**src/rtl/seg7_pkg.sv**
```systemverilog
// Shared constants and types for the seven-segment capture path.
// Glyphs are active-low {g,f,e,d,c,b,a}.
package seg7_pkg;
  localparam logic [6:0] SEG7_0     = 7'b1000000;
  localparam logic [6:0] SEG7_1     = 7'b1111001;
  localparam logic [6:0] SEG7_2     = 7'b0100100;
  localparam logic [6:0] SEG7_3     = 7'b0110000;
  localparam logic [6:0] SEG7_4     = 7'b0011001;
  localparam logic [6:0] SEG7_5     = 7'b0010010;
  localparam logic [6:0] SEG7_6     = 7'b0000010;
  localparam logic [6:0] SEG7_7     = 7'b1111000;
  localparam logic [6:0] SEG7_8     = 7'b0000000;
  localparam logic [6:0] SEG7_9     = 7'b0010000;
  localparam logic [6:0] SEG7_A     = 7'b0001000;
  localparam logic [6:0] SEG7_B     = 7'b0000011;
  localparam logic [6:0] SEG7_C     = 7'b1000110;
  localparam logic [6:0] SEG7_D     = 7'b0100001;
  localparam logic [6:0] SEG7_E     = 7'b0000110;
  localparam logic [6:0] SEG7_F     = 7'b0001110;
  localparam logic [6:0] SEG7_BLANK = 7'h7F;

  // Element i is the glyph for nibble i.
  localparam logic [15:0][6:0] SEG7_GLYPHS = {
    SEG7_F, SEG7_E, SEG7_D, SEG7_C, SEG7_B, SEG7_A, SEG7_9, SEG7_8,
    SEG7_7, SEG7_6, SEG7_5, SEG7_4, SEG7_3, SEG7_2, SEG7_1, SEG7_0
  };

  typedef enum logic {LOCKED, SETTLE} seg7_state_t;

  typedef struct packed {
    logic [3:0] nibble;
    logic       legal;
    logic       is_blank;
  } seg7_dec_t;
endpackage

```
**src/rtl/seg7_lookup.sv**
```systemverilog
// Combinational pattern -> {nibble, legal, is_blank} decode against the hex glyph table.
module seg7_lookup
  import seg7_pkg::*;
(
  input  logic [6:0] pattern,
  output seg7_dec_t  dec
);
  logic [15:0] hit;

  for (genvar i = 0; i < 16; i++) begin : g_hit
    assign hit[i] = (pattern == SEG7_GLYPHS[i]);
  end

  // Glyphs are unique, so at most one hit bit is set.
  always_comb begin
    dec          = '0;
    dec.is_blank = (pattern == SEG7_BLANK);
    for (int i = 0; i < 16; i++) begin
      if (hit[i]) begin
        dec.nibble = 4'(i);
        dec.legal  = 1'b1;
      end
    end
  end
endmodule

```
**src/rtl/seg7_capture.sv**
```systemverilog
// Seven-segment readback: sync, stability filter, decode, commit.
// Optional saturating illegal-commit counter under SEG7_CAP_ERRCNT_EN.
module seg7_capture
  import seg7_pkg::*;
#(
  parameter int STABLE_CYCLES = 4
) (
  input  logic       clk,
  input  logic       reset,
  input  logic [6:0] seg_in,
  output logic [3:0] data_out,
  output logic       data_valid,
  output logic       update,
  output logic       blank,
  output logic       err
`ifdef SEG7_CAP_ERRCNT_EN
  ,output logic [7:0] err_cnt
`endif
);
  localparam int CW = $clog2(STABLE_CYCLES + 1);
  localparam logic [CW-1:0] CNT_LAST = CW'(STABLE_CYCLES - 1);

  logic [6:0]      s1, s2;
  logic [6:0]      cand, cand_nxt;
  logic [CW-1:0]   cnt, cnt_nxt;
  seg7_state_t     state, state_nxt;
  logic            commit;
  logic            bad_commit;
  seg7_dec_t       dec;

  seg7_lookup u_lookup (.pattern(cand), .dec(dec));

  always_ff @(posedge clk or negedge reset) begin
    if (!reset) begin
      s1 <= SEG7_BLANK;
      s2 <= SEG7_BLANK;
    end else begin
      s1 <= seg_in;
      s2 <= s1;
    end
  end

  always_ff @(posedge clk or negedge reset) begin
    if (!reset) begin
      state <= LOCKED;
      cand  <= SEG7_BLANK;
      cnt   <= '0;
    end else begin
      state <= state_nxt;
      cand  <= cand_nxt;
      cnt   <= cnt_nxt;
    end
  end

  // Any disagreement restarts the window; commit happens on the edge that
  // sees the STABLE_CYCLES-th matching sample.
  always_comb begin
    state_nxt = state;
    cand_nxt  = cand;
    cnt_nxt   = cnt;
    commit    = 1'b0;
    if (s2 != cand) begin
      cand_nxt  = s2;
      cnt_nxt   = '0;
      state_nxt = SETTLE;
    end else if (state == SETTLE) begin
      if (cnt == CNT_LAST) begin
        commit    = 1'b1;
        state_nxt = LOCKED;
      end else begin
        cnt_nxt = cnt + CW'(1);
      end
    end
  end

  assign bad_commit = commit && !dec.legal && !dec.is_blank;

  always_ff @(posedge clk or negedge reset) begin
    if (!reset) begin
      data_out   <= '0;
      data_valid <= 1'b0;
      blank      <= 1'b1;
      update     <= 1'b0;
      err        <= 1'b0;
    end else begin
      update <= 1'b0;
      err    <= 1'b0;
      if (commit) begin
        if (dec.legal) begin
          data_out   <= dec.nibble;
          data_valid <= 1'b1;
          blank      <= 1'b0;
          update     <= !data_valid || (dec.nibble != data_out);
        end else if (dec.is_blank) begin
          data_valid <= 1'b0;
          blank      <= 1'b1;
        end else begin
          data_valid <= 1'b0;
          blank      <= 1'b0;
          err        <= 1'b1;
        end
      end
    end
  end

`ifdef SEG7_CAP_ERRCNT_EN
  always_ff @(posedge clk or negedge reset) begin
    if (!reset)                             err_cnt <= '0;
    else if (bad_commit && err_cnt != 8'hFF) err_cnt <= err_cnt + 8'd1;
  end
`else
  logic unused_bad;
  assign unused_bad = bad_commit;
`endif
endmodule

```
**config.mk**
```make
export PLATFORM = asap7
export DESIGN_NAME = seg7_capture
export DESIGN_NICKNAME = d
export VERILOG_FILES = /design/src/rtl/seg7_pkg.sv /design/src/rtl/seg7_lookup.sv /design/src/rtl/seg7_capture.sv
export SDC_FILE = /design/constraint.sdc
export NUM_CORES = 1
export LEC_CHECK = 0
export BUFFER_PORTS_ARGS = -buffer_cell BUFx2_ASAP7_75t_R
export CORE_MARGIN = 2
export CORE_UTILIZATION = 55
export CORNER = TC
export CTS_BUF_LIST = BUFx4_ASAP7_75t_R BUFx8_ASAP7_75t_R
export DETAILED_ROUTE_END_ITERATION = 8
export PLACE_DENSITY = 0.78
export SLEW_MARGIN = 10
export SYNTH_ARGS = -nofsm -noshare
export SYNTH_HDL_FRONTEND = slang
export SYNTH_SLANG_ARGS = --single-unit
```
**constraint.sdc**
```tcl
# times in ps, capacitances in fF
create_clock -name clk -period 310 [get_ports clk]
set_input_delay 0 -clock clk [delete_from_list [all_inputs] [get_ports clk]]
set_output_delay 0 -clock clk [all_outputs]
set_load 5 [all_outputs]
```
==> results.toml, run 1 <==
[synth]
ys.flop_type = "DFFASRHQNx1"
syn-instance-count = 179
synth.distinct_cells = 34
async_reset_ff_frac = 1.000
synth_area_um2 = 27.13
ys_seq_area_frac = 0.4610
synth_largest_area_cell = "DFFASRHQNx1"
avgSynthCellArea_um2 = 0.1516
yosysTopAreaCellShare = 0.4610
yosys_warnings = 1
ys_seq_elements = 33
synth_area_leaders = "DFFASRHQNx1 46%, INVx1 5.5%, NAND2x1 3.5%"

[placement]
globalplace.congestion = 0.6004
preCtsSetupSlack_ps = -1.837
dpl.hpwl_um = 352.6
io_buffers = 16

[global_route]
grt_start_max_net_pins = 24
grt_pass1_wl_um = 875
grt_usage = 0.05416
grt_pass1_vias = 1951
grt_overflow_total = 0

[power]
p_total_mw = 0.2249
leakagePower_nw = 27.61
ir_worst_vdd_v = 0.002157
pwr_density_cell_nw_per_um2 = 6225

[detailed_routing]
drt_wl_total_um = 533
dr_total_vias = 2035
dr_wl_m4_um = 41
wl_m2_um = 176
routedWlPerCell_um = 1.577
initialDrtViolationCount = 55
avgViaCountPerCell = 6.021
final_antenna_net_count = 0
first_pass_iters = 4
wl_m3_um = 301
drc = 0

[worst_setup_path]
worst_r2r_path_depth = 7
cp_max_fo = 8
crit_arrival_ps = 363
required_ps = 361
start_kind = "flip-flop"
end_kind = "flip-flop"
crit_end = "data_valid"
rrSetupSlack_ps = -3
worstSetupPathType = "flip-flop to flip-flop"
worstReg2RegEnd = "data_valid"
critPathLaunch = "cand[2]"
timing.rr.start = "cand[2]"

[outcome]
status = "complete, but fails checks"
violations = "setup timing"

[run]
maxCapViolCount = 0

[layout]
diodes = 0
drive_gt1_frac = 0.4097
nFillCells = 207
syn_to_final_growth_pct = 33.16
final_nets = 296

[cts]
clockBufferDepth = 2
clock_tree.root_cell = "BUFx4"
cts_tree = "done"
path_clk_slew_ps = 24
cts_buffers = 5
h-tree-depth = 2
cts_num_sinks = 33
clk_latency_ps = 55

[timing]
fin_worst_skew_ps = 3.473
setup_slack_ps = -2.562
finalSetupTns_ps = -2.562
worst_slew_pin_slew_ps = 144.9
hold_viol_final = 0
report.final.slew_viol_count = 0
finalCritPeriodShare = 1.008
fmax_ghz = 3.199
post-route-min-period_ps = 312.6
relSlewSlack = 0.5472
rsz0062_at_grt = "yes"
setup_viol = 1

[floorplan]
die_y_um = 11.02
dieArea_um2 = 121.5
core_area_um2 = 47.02
io_pins = 17
initial_core_util = 0.5771
dieWidth_um = 11.02
rows = 25

[worst_hold_path]
min_path_type = "input pin to flip-flop"
## metal layers
layer	global-route usage	share of wire
M2	0.1044	0.33
M7	0	0
M5	0.01173	0.024
M3	0.1265	0.56
M6	0	0
M4	0.01663	0.077
## through the flow
step                utilization  hold WS, ps  std cells  area [um^2]
CTS                      0.7640        9.978        336        35.93
finish                   0.7684        10.17        338        36.13
global route             0.7684        9.704        338        36.13
detailed placement       0.6884        5.500        291        32.37
floorplan                     -       -26.67        211        28.53
global placement         0.6884        5.438        291        32.37
## registers in the layout (all words and copies together) (netlist names), 3 cells and up
register,flops
cand,7
data_out,4
s1,7
cnt,3
s2,7
## repair_timing
item	in CTS	in global routing
endpoints found under the hold margin	19	0
cloned	0	1
hold buffers	31	0
gates resized for setup	0	3
endpoints found under the setup margin	3	7
setup buffers	6	1
pin swaps	3	5
## cells in the mapped netlist, types with 2 or more instances
| cell type | number |
|---|---|
| AND2x2 | 2 |
| AND3x1 | 7 |
| AND4x1 | 4 |
| AND5x1 | 6 |
| AO21x1 | 3 |
| AOI21x1 | 7 |
| BUFx3 | 3 |
| BUFx6f | 5 |
| DFFASRHQNx1 | 33 |
| INVx1 | 34 |
| NAND2x1 | 11 |
| NAND3x1 | 3 |
| NOR2x1 | 4 |
| NOR3x1 | 2 |
| OA211x2 | 3 |
| OA21x2 | 5 |
| OA31x2 | 3 |
| OAI21x1 | 2 |
| OR2x2 | 3 |
| OR3x1 | 5 |
| OR4x1 | 6 |
| OR5x1 | 8 |
| XNOR2x1 | 4 |
| XNOR2x2 | 6 |
## how the worst min path moves through the flow
stage | from | end | slack, ps | cells after the start
6_report | seg_in[0] | s1[0] | 10 | 5
5_1_grt | seg_in[0] | s1[0] | 10 | 5
4_1_cts | seg_in[6] | s1[6] | 10 | 5
3_5_place_dp | seg_in[3] | s1[3] | 6 | 1
3_3_place_gp | seg_in[6] | s1[6] | 5 | 1
2_1_floorplan | reset | blank | -27 | 0
## cell type report
cell class	count	area, um^2	area share
multi-input combinational	100	11.69	0.3236
tie	33	1.443	0.03995
timing repair buffer	80	6.765	0.1872
sequential	33	12.51	0.3462
tap	50	1.458	0.04036
inverter	34	1.487	0.04116
clock buffer	5	0.5103	0.01412
clock inverter	3	0.2624	0.007264
## worst max-delay path, cell delays in order, from the launching register on
cell	delay, ps
DFFASRHQNx1	72
BUFx6f	30
XNOR2x1	21
AND5x1	26
OA21x2	23
OR5x2	67
OR5x1	49
OA21x2	19
## report_power, final
group	switching [mW]	internal, mW
sequential	0.00300	0.0924
clock	0.0488	0.0341
combinational	0.0229	0.0237
total	0.0747	0.150
## logic make-up (layout without fill, tap and decap cells)
group | Yosys count | count (layout) | share of synthesized area
AOI/OAI and AO/OA | 24 | 24 | 0.1128
xor gates and xnor gates | 12 | 12 | 0.07362
and+or+nand+nor | 64 | 64 | 0.2429
buffers and inverters | 45 | 122 | 0.1080
other | 1 | 33 | 0.001612
DFF | 33 | 33 | 0.4610
## placed cells by master (no fill, tap or decap), types with 2 or more instances in the layout
cell and count:
OAI21x1 2, OR3x1 4, OA21x2 5, AND2x2 2, OA31x2 3, AND3x2 2, BUFx3 24, XNOR2x2 6
NAND3x1 3, AOI21x1 7, NOR3x1 2, NOR2x1 4, OA211x2 3, BUFx2 48, XNOR2x1 4, AND3x1 6
OR4x1 6, BUFx6f 8, TIEHIx1 33, AND5x1 6, BUFx4 5, DFFASRHQNx1 33, NAND2x1 11, OR2x2 3
INVx1 34, OR5x1 7, AND4x1 4, AO21x1 3
(Power assumes the default switching activity.)
==> run 2, diff against run 1 <==
Settings changed: BUFFER_PORTS_ARGS -buffer_cell BUFx2_ASAP7_75t_R to -buffer_cell BUFx4_ASAP7_75t_R, REMOVE_ABC_BUFFERS set to 1.
==> run 2 against run 1 <==
Against the previous run: the run still ends with setup timing unresolved; setup slack better by 1.3 ps; hold slack got worse by 7.3 ps; clock power is 13% higher; die area did not move; maximum frequency rose by 0.41%; wire length is 4.1% higher; critical endpoint unchanged; largest cell class unchanged; largest power group unchanged.
==> results.toml, run 2 (same netlist as run 1, synthesis figures left out) <==
[floorplan]
die_y_um = 11.02
core_area_um2 = 47.02
dieArea_um2 = 121.5
rows = 25
io_pins = 17
dieWidth_um = 11.02
initial_core_util = 0.5771

[worst_setup_path]
worstReg2RegEnd = "data_valid"
rrSetupSlack_ps = -1
end_kind = "flip-flop"
timing.rr.start = "cand[1]"
start_kind = "flip-flop"
crit_arrival_ps = 361
required_ps = 360
worst_r2r_path_depth = 7
worstSetupPathType = "flip-flop to flip-flop"
cp_max_fo = 8

[global_route]
grt_overflow_total = 0
grt_usage = 0.05815
grt_pass1_vias = 1984
grt_start_max_net_pins = 34
grt_pass1_wl_um = 918

[outcome]
status = "complete, but fails checks"
violations = "setup timing"

[cts]
path_clk_slew_ps = 21
h-tree-depth = 2
clockBufferDepth = 2
cts_num_sinks = 33
clock_tree.root_cell = "BUFx4"
clk_latency_ps = 55
cts_buffers = 5
cts_tree = "done"

[layout]
final_common_cell = "INVx1"
final_nets = 293
mostFrequentLayoutCells = "34 x INVx1, 33 x DFFASRHQNx1, 33 x TIEHIx1"
drive_gt1_frac = 0.4000
final_cells = 335
diodes = 0
top_regs = "cand (7), s1 (7), s2 (7)"
syn_to_final_growth_pct = 34.66

[run]
maxCapViolCount = 0

[placement]
io_buffers = 16
dpl.hpwl_um = 359.1
dp.cells = 291
preCtsSetupSlack_ps = -6.176
globalplace.congestion = 0.5559

[timing]
finalSetupTns_ps = -1.298
finalCritPeriodShare = 1.004
worst_slew_pin_slew_ps = 187.1
rsz0062_at_grt = "yes"
report.final.slew_viol_count = 0
fin_worst_skew_ps = 3.305
fmax_ghz = 3.212
relSlewSlack = 0.4152
whs_ps = 2.879
post-route-min-period_ps = 311.3
setup_slack_ps = -1.298
setup_viol = 1
hold_viol_final = 0

[power]
pwr_density_cell_nw_per_um2 = 6477
clockPowerShare = 0.396
p_int_mw = 0.1681
ir_worst_vdd_v = 0.001807
seqPwrFrac = 0.403
p_total_mw = 0.2367
power_frac_comb = 0.201
p_sw_mw = 0.06847
p_sw_frac = 0.2893
leakagePower_nw = 29.08

[detailed_routing]
drt_wl_total_um = 555
routedWlPerCell_um = 1.657
wl_m3_um = 316
drc = 0
initialDrtViolationCount = 21
dr_total_vias = 2013
wl_m2_um = 184
avgViaCountPerCell = 6.009
first_pass_iters = 3
final_antenna_net_count = 0
highest_layer = "M5"
dr_wl_m4_um = 40

[worst_hold_path]
hold_path_depth = 4
holdCritStartpoint = "seg_in[4]"
min_path_type = "input pin to flip-flop"
min_to = "s1[4]"
[run 2: final cells by class]
| class | instances | area [um^2] |
|---|---|---|
| clock buffer | 7 | 0.8602 |
| clock inverter | 1 | 0.05832 |
| fill | 226 | 10.48 |
| inverter | 34 | 1.487 |
| multi-input combinational | 100 | 11.68 |
| sequential | 33 | 12.51 |
| tap | 50 | 1.458 |
| tie | 33 | 1.443 |
| timing repair buffer | 77 | 7.042 |
[run 2: metal layers]
layer,vias to the layer above,GRT usage
M1,774,-
M2,1137,0.1061
M3,89,0.1333
M4,13,0.02250
M5,0,0.01810
M6,0,0
M7,-,0
[run 2: worst max-delay path by stage]
stage                 start     endpoint  slack [ps]  depth (start not counted)
floorplan           cand[2]       update         -36                          6
global placement    cand[1]   data_valid         0.9                          7
finish              cand[1]   data_valid          -1                          7
detailed placement  cand[4]  data_out[0]          -6                          7
CTS                 cand[2]   data_valid        0.03                          7
global route        cand[1]   data_valid          -5                          7
[run 2: timing repair]
item,in CTS,in global routing
setup buffers,11,2
setup endpoints to repair,6,7
hold buffers,23,0
pin swaps,6,3
hold endpoints to repair,40,0
resized for setup,0,2
[run 2: stage by stage]
stage | utilization | area, um^2
after floorplan | - | 27.09
after global placement | 0.6971 | 32.78
after detailed placement | 0.6971 | 32.78
after CTS | 0.7727 | 36.33
after global routing | 0.7771 | 36.54
final | 0.7771 | 36.54
[run 2: critical path: stages (launching register included)]
cell,delay (ps)
DFFASRHQNx1,68
BUFx6f,30
XOR2x1,25
AND3x2,20
OA21x2,25
OR5x2,69
OR5x1,49
OA21x2,19
[run 2: power by group through the flow]
stage | clock [mW] | combinational (mW) | sequential (mW)
global route | 0.0980 | 0.0496 | 0.0955
detailed placement | 0 | 0.0378 | 0.0978
finish | 0.0938 | 0.0476 | 0.0953
floorplan | 0 | 0.0178 | 0.102
global placement | 0 | 0.0373 | 0.0976
CTS | 0.0936 | 0.0456 | 0.0953
==> run 3, diff against run 2 <==
--- a/config.mk
+++ b/config.mk
@@ -15,2 +15,3 @@
 export REMOVE_ABC_BUFFERS = 1
+export SKIP_LAST_GASP = 1
 export SLEW_MARGIN = 10
==> constraint.sdc (replaced) <==
# times in ps, capacitances in fF
create_clock -name clk -period 310 [get_ports clk]
set_input_delay 15.5 -clock clk [delete_from_list [all_inputs] [get_ports clk]]
set_output_delay 15.5 -clock clk [all_outputs]
set_load 5 [all_outputs]
==> run 3 against run 2 <==
Against the previous run: the flow still finishes with violations (setup timing); maximum frequency decreased by 0.41%; final cell count shrank 0.90%; utilization decreased by 0.50 points; die area unchanged; hold slack worse by 0.64 ps; setup slack got worse by 1.3 ps; first-iteration DRC count increased by 95%; clock skew rose by 0.37 ps; critical path type unchanged; critical endpoint unchanged; highest routed layer unchanged.
==> results.toml, run 3 (same netlist as run 1, synthesis figures left out) <==
[cts]
clock_tree.root_cell = "BUFx4"
h-tree-depth = 2
cts_buffers = 5
clockBufferDepth = 2
path_clk_slew_ps = 22
cts_tree = "done"
clk_latency_ps = 55
cts_num_sinks = 33

[power]
p_sw_mw = 0.06771
clockPowerShare = 0.398
seqPwrFrac = 0.404
leakagePower_nw = 28.84
pwr_density_cell_nw_per_um2 = 6482
p_int_mw = 0.1676
p_sw_frac = 0.2877
power_frac_comb = 0.198
ir_worst_vdd_v = 0.001597

[layout]
syn_to_final_growth_pct = 33.80
top_regs = "cand (7), s1 (7), s2 (7)"
regArea_um2 = 12.51
final_cells = 332
final_common_cell = "INVx1"
mostFrequentLayoutCells = "34 x INVx1, 33 x DFFASRHQNx1, 33 x TIEHIx1"
drive_gt1_frac = 0.3936
final_nets = 290
nFillCells = 220
finalCoreUtilization = 0.7721
multi_input_comb_area_um2 = 11.68
diodes = 0

[worst_setup_path]
worstReg2RegEnd = "data_valid"
crit_top_cell = "OA21x2"
rrSetupSlack_ps = -3
start_kind = "flip-flop"
crit_end = "data_valid"
crit_arrival_ps = 362
crit_path_top_delay_cell = "DFFASRHQNx1"
slowest_delay_ps = 68
timing.rr.start = "cand[2]"
critPathLaunch = "cand[2]"
worst_r2r_path_depth = 7
required_ps = 360
crit_chain = "BUFx6f -> XNOR2x1 -> AND5x1 -> OA21x2 -> OR5x2 -> OR5x1 -> OA21x2"
cp_max_fo = 14
end_kind = "flip-flop"
worstSetupPathType = "flip-flop to flip-flop"

[placement]
globalplace.congestion = 0.5559
io_buffers = 16
dpl.hpwl_um = 359.1
preCtsSetupSlack_ps = -6.176
dp.cells = 291

[floorplan]
initial_core_util = 0.5771
dieWidth_um = 11.02
dieArea_um2 = 121.5
io_pins = 17
rows = 25
core_area_um2 = 47.02
die_y_um = 11.02

[detailed_routing]
dr_wl_m4_um = 44
wl_m2_um = 178
final_antenna_net_count = 0
drc = 0
routedWlPerCell_um = 1.596
initialDrtViolationCount = 41
avgViaCountPerCell = 5.855
dr_total_vias = 1944
wl_m3_um = 299
drt_wl_total_um = 530
first_pass_iters = 4

[timing]
finalCritPeriodShare = 1.008
post-route-min-period_ps = 312.6
whs_ps = 2.235
hold_viol_final = 0
worst_slew_pin_slew_ps = 82.92
rsz0062_at_grt = "yes"
fmax_ghz = 3.199
fin_worst_skew_ps = 3.677
finalSetupTns_ps = -2.573
relSlewSlack = 0.7409
setup_slack_ps = -2.573
report.final.slew_viol_count = 0
setup_viol = 1

[outcome]
status = "complete, but fails checks"
violations = "setup timing"

[run]
maxCapViolCount = 0

[worst_hold_path]
min_path_type = "input pin to flip-flop"

[global_route]
grt_overflow_total = 0
grt_pass1_vias = 1924
grt_start_max_net_pins = 24
grt_usage = 0.05496
grt_pass1_wl_um = 866
[run 3: changes by cell type in the layout (fill, tap and decap cells not counted)]
| cell | delta |
|---|---|
| BUFx3 | -1 |
| BUFx2 | -2 |
[run 3: metrics by stage]
stage          cell area [um^2]  total power, mW
6_report                  36.30           0.2353
5_1_grt                   36.30           0.2424
4_1_cts                   35.90           0.2332
3_5_place_dp              32.78           0.1356
3_3_place_gp              32.78           0.1349
2_1_floorplan             27.09           0.1198
[run 3: what timing repair did]
item                                   CTS  global route
setup buffers                           11             1
gates cloned                             0             0
pin swaps                                6             2
endpoints found under the hold margin   40             4
setup endpoints to repair                6             8
hold buffers                            17             4
resized for setup                        0             2
[run 3: worst min path at each step]
stage	startpoint	end	slack, ps	depth (start not counted)
finish	seg_in[5]	s1[5]	2	3
global placement	seg_in[0]	s1[0]	28	1
global route	seg_in[3]	s1[3]	0.2	3
CTS	seg_in[4]	s1[4]	0.3	3
floorplan	reset	blank	-11	0
detailed placement	seg_in[2]	s1[2]	28	1
[run 3: routing by layer]
layer / part of all wire / vias to the layer above / GRT usage
M7: 0 / - / 0
M6: 0 / 0 / 0
M5: 0.013 / 0 / 0.01408
M4: 0.083 / 9 / 0.02218
M3: 0.56 / 95 / 0.1248
M2: 0.34 / 1074 / 0.1035
M1: - / 766 / -
[run 3: power by group through the flow]
stage / clock network, mW / logic [mW] / registers [mW]
2_1_floorplan: 0 / 0.0178 / 0.102
3_3_place_gp: 0 / 0.0373 / 0.0976
3_5_place_dp: 0 / 0.0378 / 0.0978
4_1_cts: 0.0936 / 0.0444 / 0.0953
5_1_grt: 0.0983 / 0.0488 / 0.0954
6_report: 0.0936 / 0.0466 / 0.0952
[run 3: layout make-up]
class | count | share of cell area
tie | 33 | 0.03976
timing repair buffer | 74 | 0.1876
inverter | 34 | 0.04096
tap | 50 | 0.04016
sequential | 33 | 0.3446
multi-input combinational | 100 | 0.3217
clock buffer | 7 | 0.02369
clock inverter | 1 | 0.001606
[run 3: critical path, delay by kind of cell, from the launching register on]
kind / cells / cell delay, ps
buf+inv: 1 / 31
xor+xnor: 1 / 23
flops: 1 / 68
simple gates: 3 / 138
compound gates: 2 / 42
